<file path="src/rtl/mux_5_bit.sv">
// mux_5_bit: registered two-input mux with capture enable and a sticky valid flag
module mux_5_bit #(
   parameter int               WIDTH       = 5,
   parameter logic [WIDTH-1:0] RESET_VALUE = '0
) (
   input  logic             clk,
   input  logic             rst,
   input  logic [WIDTH-1:0] in_0,
   input  logic [WIDTH-1:0] in_1,
   input  logic             select,
   input  logic             en,
   output logic [WIDTH-1:0] out,
   output logic             out_valid
);
   logic [WIDTH-1:0] out_q, out_d;
   logic             valid_q, valid_d;
   // capture the selected input when enabled (anything but a clean 1 picks in_0), else hold
   always_comb begin
      out_d   = en ? ((select === 1'b1) ? in_1 : in_0) : out_q;
      valid_d = valid_q | en;
   end
   // state register; reset wins over any pending capture
   always_ff @(posedge clk) begin
      if (rst) begin
         out_q   <= RESET_VALUE;
         valid_q <= 1'b0;
      end else begin
         out_q   <= out_d;
         valid_q <= valid_d;
      end
   end
   assign out       = out_q;
   assign out_valid = valid_q;
endmodule

</file>
<file path="config.mk">
export PLATFORM = ihp-sg13g2
export DESIGN_NAME = mux_5_bit
export DESIGN_NICKNAME = d
export VERILOG_FILES = /design/src/rtl/mux_5_bit.sv
export SDC_FILE = /design/constraint.sdc
export NUM_CORES = 1
export LEC_CHECK = 0
export ABC_AREA = 1
export BUFFER_PORTS_ARGS = -buffer_cell sg13g2_buf_2
export CAP_MARGIN = 20
export CORE_AREA = 20 20 83 86
export CTS_CLUSTER_DIAMETER = 40
export DETAILED_ROUTE_END_ITERATION = 12
export DIE_AREA = 0 0 103 106
export GPL_TIMING_DRIVEN = 0
export SLEW_MARGIN = 20
export SYNTH_ARGS = -nofsm -noshare
export SYNTH_HDL_FRONTEND = slang
export SYNTH_SLANG_ARGS = --single-unit
</file>
<file path="constraint.sdc">
create_clock -name clk -period 0.8 [get_ports clk]
set_input_delay 0.16 -clock clk [delete_from_list [all_inputs] [get_ports clk]]
set_output_delay 0.16 -clock clk [all_outputs]
set_load 0.005 [all_outputs]
</file>
==> results.cfg <==
[outcome]
status = completed

[placement]
io_buffers = 19
gp_congestion = 0.561
dp_slack_ns = 0.166
place_hpwl_um = 1210
place_inst = 70

[synthesis]
netlist_area_um2 = 688
synth_xor_area_frac = 0
synth_top_cell_area_share = 0.427
synthSimpleGateAreaFrac = 0.343
netlist_instances = 46
ys.flop_type = dfrbpq_1
synth_comb_area_leader = simple AND/OR/NAND/NOR gates
syn_avg_cell_area_um2 = 14.9
synthMuxAreaShare = 0
synth_area_leaders = dfrbpq_1, a21oi_2, nand2_1
yosysSeqAreaShare = 0.427
synth.ff_latch_count = 6
synth_compound_area_frac = 0.119
netlist-cell-type-count = 10
yosysWarnings = 1
synthTopCellsByCount = nand2_1, dfrbpq_1, inv_1, nand2_2, nor2b_1
yosysMostFrequentCell = nand2_1
synth_top_cell_by_area = dfrbpq_1

[sta]
finalWorstPathRequiredPeriod_ns = 0.569
worst_pin_slew_ns = 0.104
drv_fanout = 0
clock-skew-final_ns = 0
fin_crit_sh = 0.711
rsz0062_at_grt = false
finalSetupViolCount = 0
finalHoldViolCount = 0
setup_tns_ns = 0
fmax_mhz = 1760
whs_ns = 0.201
relSlewSlack = 0.959
setup_ws_ns = 0.231
maxSlewViolCount = 0

[pwr]
p_int_uw = 560
pwr-share-clk = 0.204
irDropWorstVdd_uv = 2000
power_density_mw_per_mm2 = 739
switching_share = 0.180
sequentialPowerShare = 0.635
power_uw = 683
switchingPower_uw = 123
p_leak_nw = 180
comb_power_share = 0.161

[floorplanning]
rows = 16
initial_utilization = 0.182
dieHeight_um = 106
io-pin-count = 20
core_area_mm2 = 0.00377
die_area_mm2 = 0.0109
well_tap_count = 0
die_x_um = 103

[clock_network]
clk_pin_slew_worst_paths_ns = 0.04
cts_buffers = 3
cts_resized = 0
clk_latency_ns = 0.14
cts_sinks = 6
post-cts-setup-buffers = 0
root_buffer = buf_2
cts_buffer_depth = 2
cts_tree = built
hold_buffers = 0
cts.htree.levels = 1

[cells_and_area]
fillers = 276
n_antenna_cell = 0
drive_gt1_frac = 0.534
layout.cells.non_filler = 73
nets = 89
area_growth_syn_to_layout_pct = 34.3

[routing]
dr.pass1.iters = 2
drc = 0
wl_metal2_um = 597
final_antenna_net_count = 0
vias = 324
metal4WireLength_um = 0
wire_per_inst_um = 19.6
drtIter0Drc = 4
viasPerCell = 4.44
metal3_length_um = 835
routed_wl_um = 1430

[setup_path]
path_buf_inv = 1
cp_cell_sequence = buf_2
path_class = reg -> out
cp-start-kind = flip-flop
cp.required_ns = 0.64
slowest_stage = dfrbpq_1
worstPathArrival_ns = 0.41
slowest_delay_ns = 0.19
cp_top_family = flip-flops
crit_path_max_fanout = 2
cp-end-kind = output port

[job]
drv_cap = 0

[global_routing]
antenna_found_initial = 0
grt_max_degree = 7
grt_pass1_wl_um = 2400
grtUsageTotal = 0.0224
overflow = 0
grt_pass1_vias = 401

[hold_path]
hp-class = in -> reg
-- state kept, by name (all words and copies together), names as in the netlist --
name       flops
out_valid      1
out            5
-- path summary, 6_finish.rpt --
kind / from / endpoint / slack (ns) / cells past startpoint
worst max register to register: out[1]$_SDFFE_PP0P_ / out[1]$_SDFFE_PP0P_ / 0.30 / 3
worst min register to register: out_valid$_SDFF_PP0_ / out_valid$_SDFF_PP0_ / 0.30 / 2
worst max-delay path: out[4]$_SDFFE_PP0P_ / out[4] / 0.23 / 1
worst min-delay path: rst / out_valid$_SDFF_PP0_ / 0.20 / 2
-- cells in the final DEF (no fill, tap or decap) --
| master | synthesis | final |
|---|---|---|
| a21oi_2 | 5 | 5 |
| tiehi | 1 | 6 |
| dfrbpq_1 | 6 | 6 |
| nor2b_2 | 4 | 4 |
| buf_2 | 0 | 22 |
| nand2_1 | 9 | 9 |
| a21oi_1 | 1 | 1 |
| inv_8 | 2 | 2 |
| inv_1 | 6 | 6 |
| nand2_2 | 6 | 6 |
| nor2b_1 | 6 | 6 |
-- final cells by class --
class	instances	area (µm²)	share of cell area
Clock buffer	3	27.2	0.0295
Inverter	8	68.9	0.0747
Multi-Input combinational cell	31	318	0.344
Sequential cell	6	294	0.318
Tie cell	6	43.5	0.0472
Timing Repair Buffer	19	172	0.187
-- power by group through the flow --
stage	Combinational [mW]	Clock, mW	Sequential [mW]
after global routing	0.126	0.156	0.434
final	0.110	0.139	0.433
after CTS	0.112	0.143	0.433
after floorplan	0.0550	0	0.438
after detailed placement	0.112	0	0.437
after global placement	0.111	0	0.437
-- worst register-to-register path, stage delays in order (launching register included) --
cell and delay (ns):
dfrbpq_1 0.18, inv_1 0.04, a21oi_2 0.06, nor2b_2 0.10
-- kinds of logic (layout without fill, tap and decap cells) --
kind of cell	count (synthesis)	after routing
AO/OA/AOI/OAI	6	6
buffers and inverters	8	30
flip-flops	6	6
other	1	6
AND/OR/NAND/NOR	25	25
-- per-stage QoR --
| stage | util | instance area [µm²] |
|---|---|---|
| floorplan | - | 724 |
| global placement | 0.238 | 896 |
| detailed placement | 0.238 | 896 |
| CTS | 0.245 | 924 |
| global route | 0.245 | 924 |
| finish | 0.245 | 924 |
-- layer usage --
layer	global-route usage	vias up	share of wire
Metal2	0.0460	135	0.42
Metal5	0	-	0
Metal3	0.0438	0	0.58
Metal1	-	189	-
Metal4	0	0	0
Note: power is estimated with default switching activity, not from simulation.
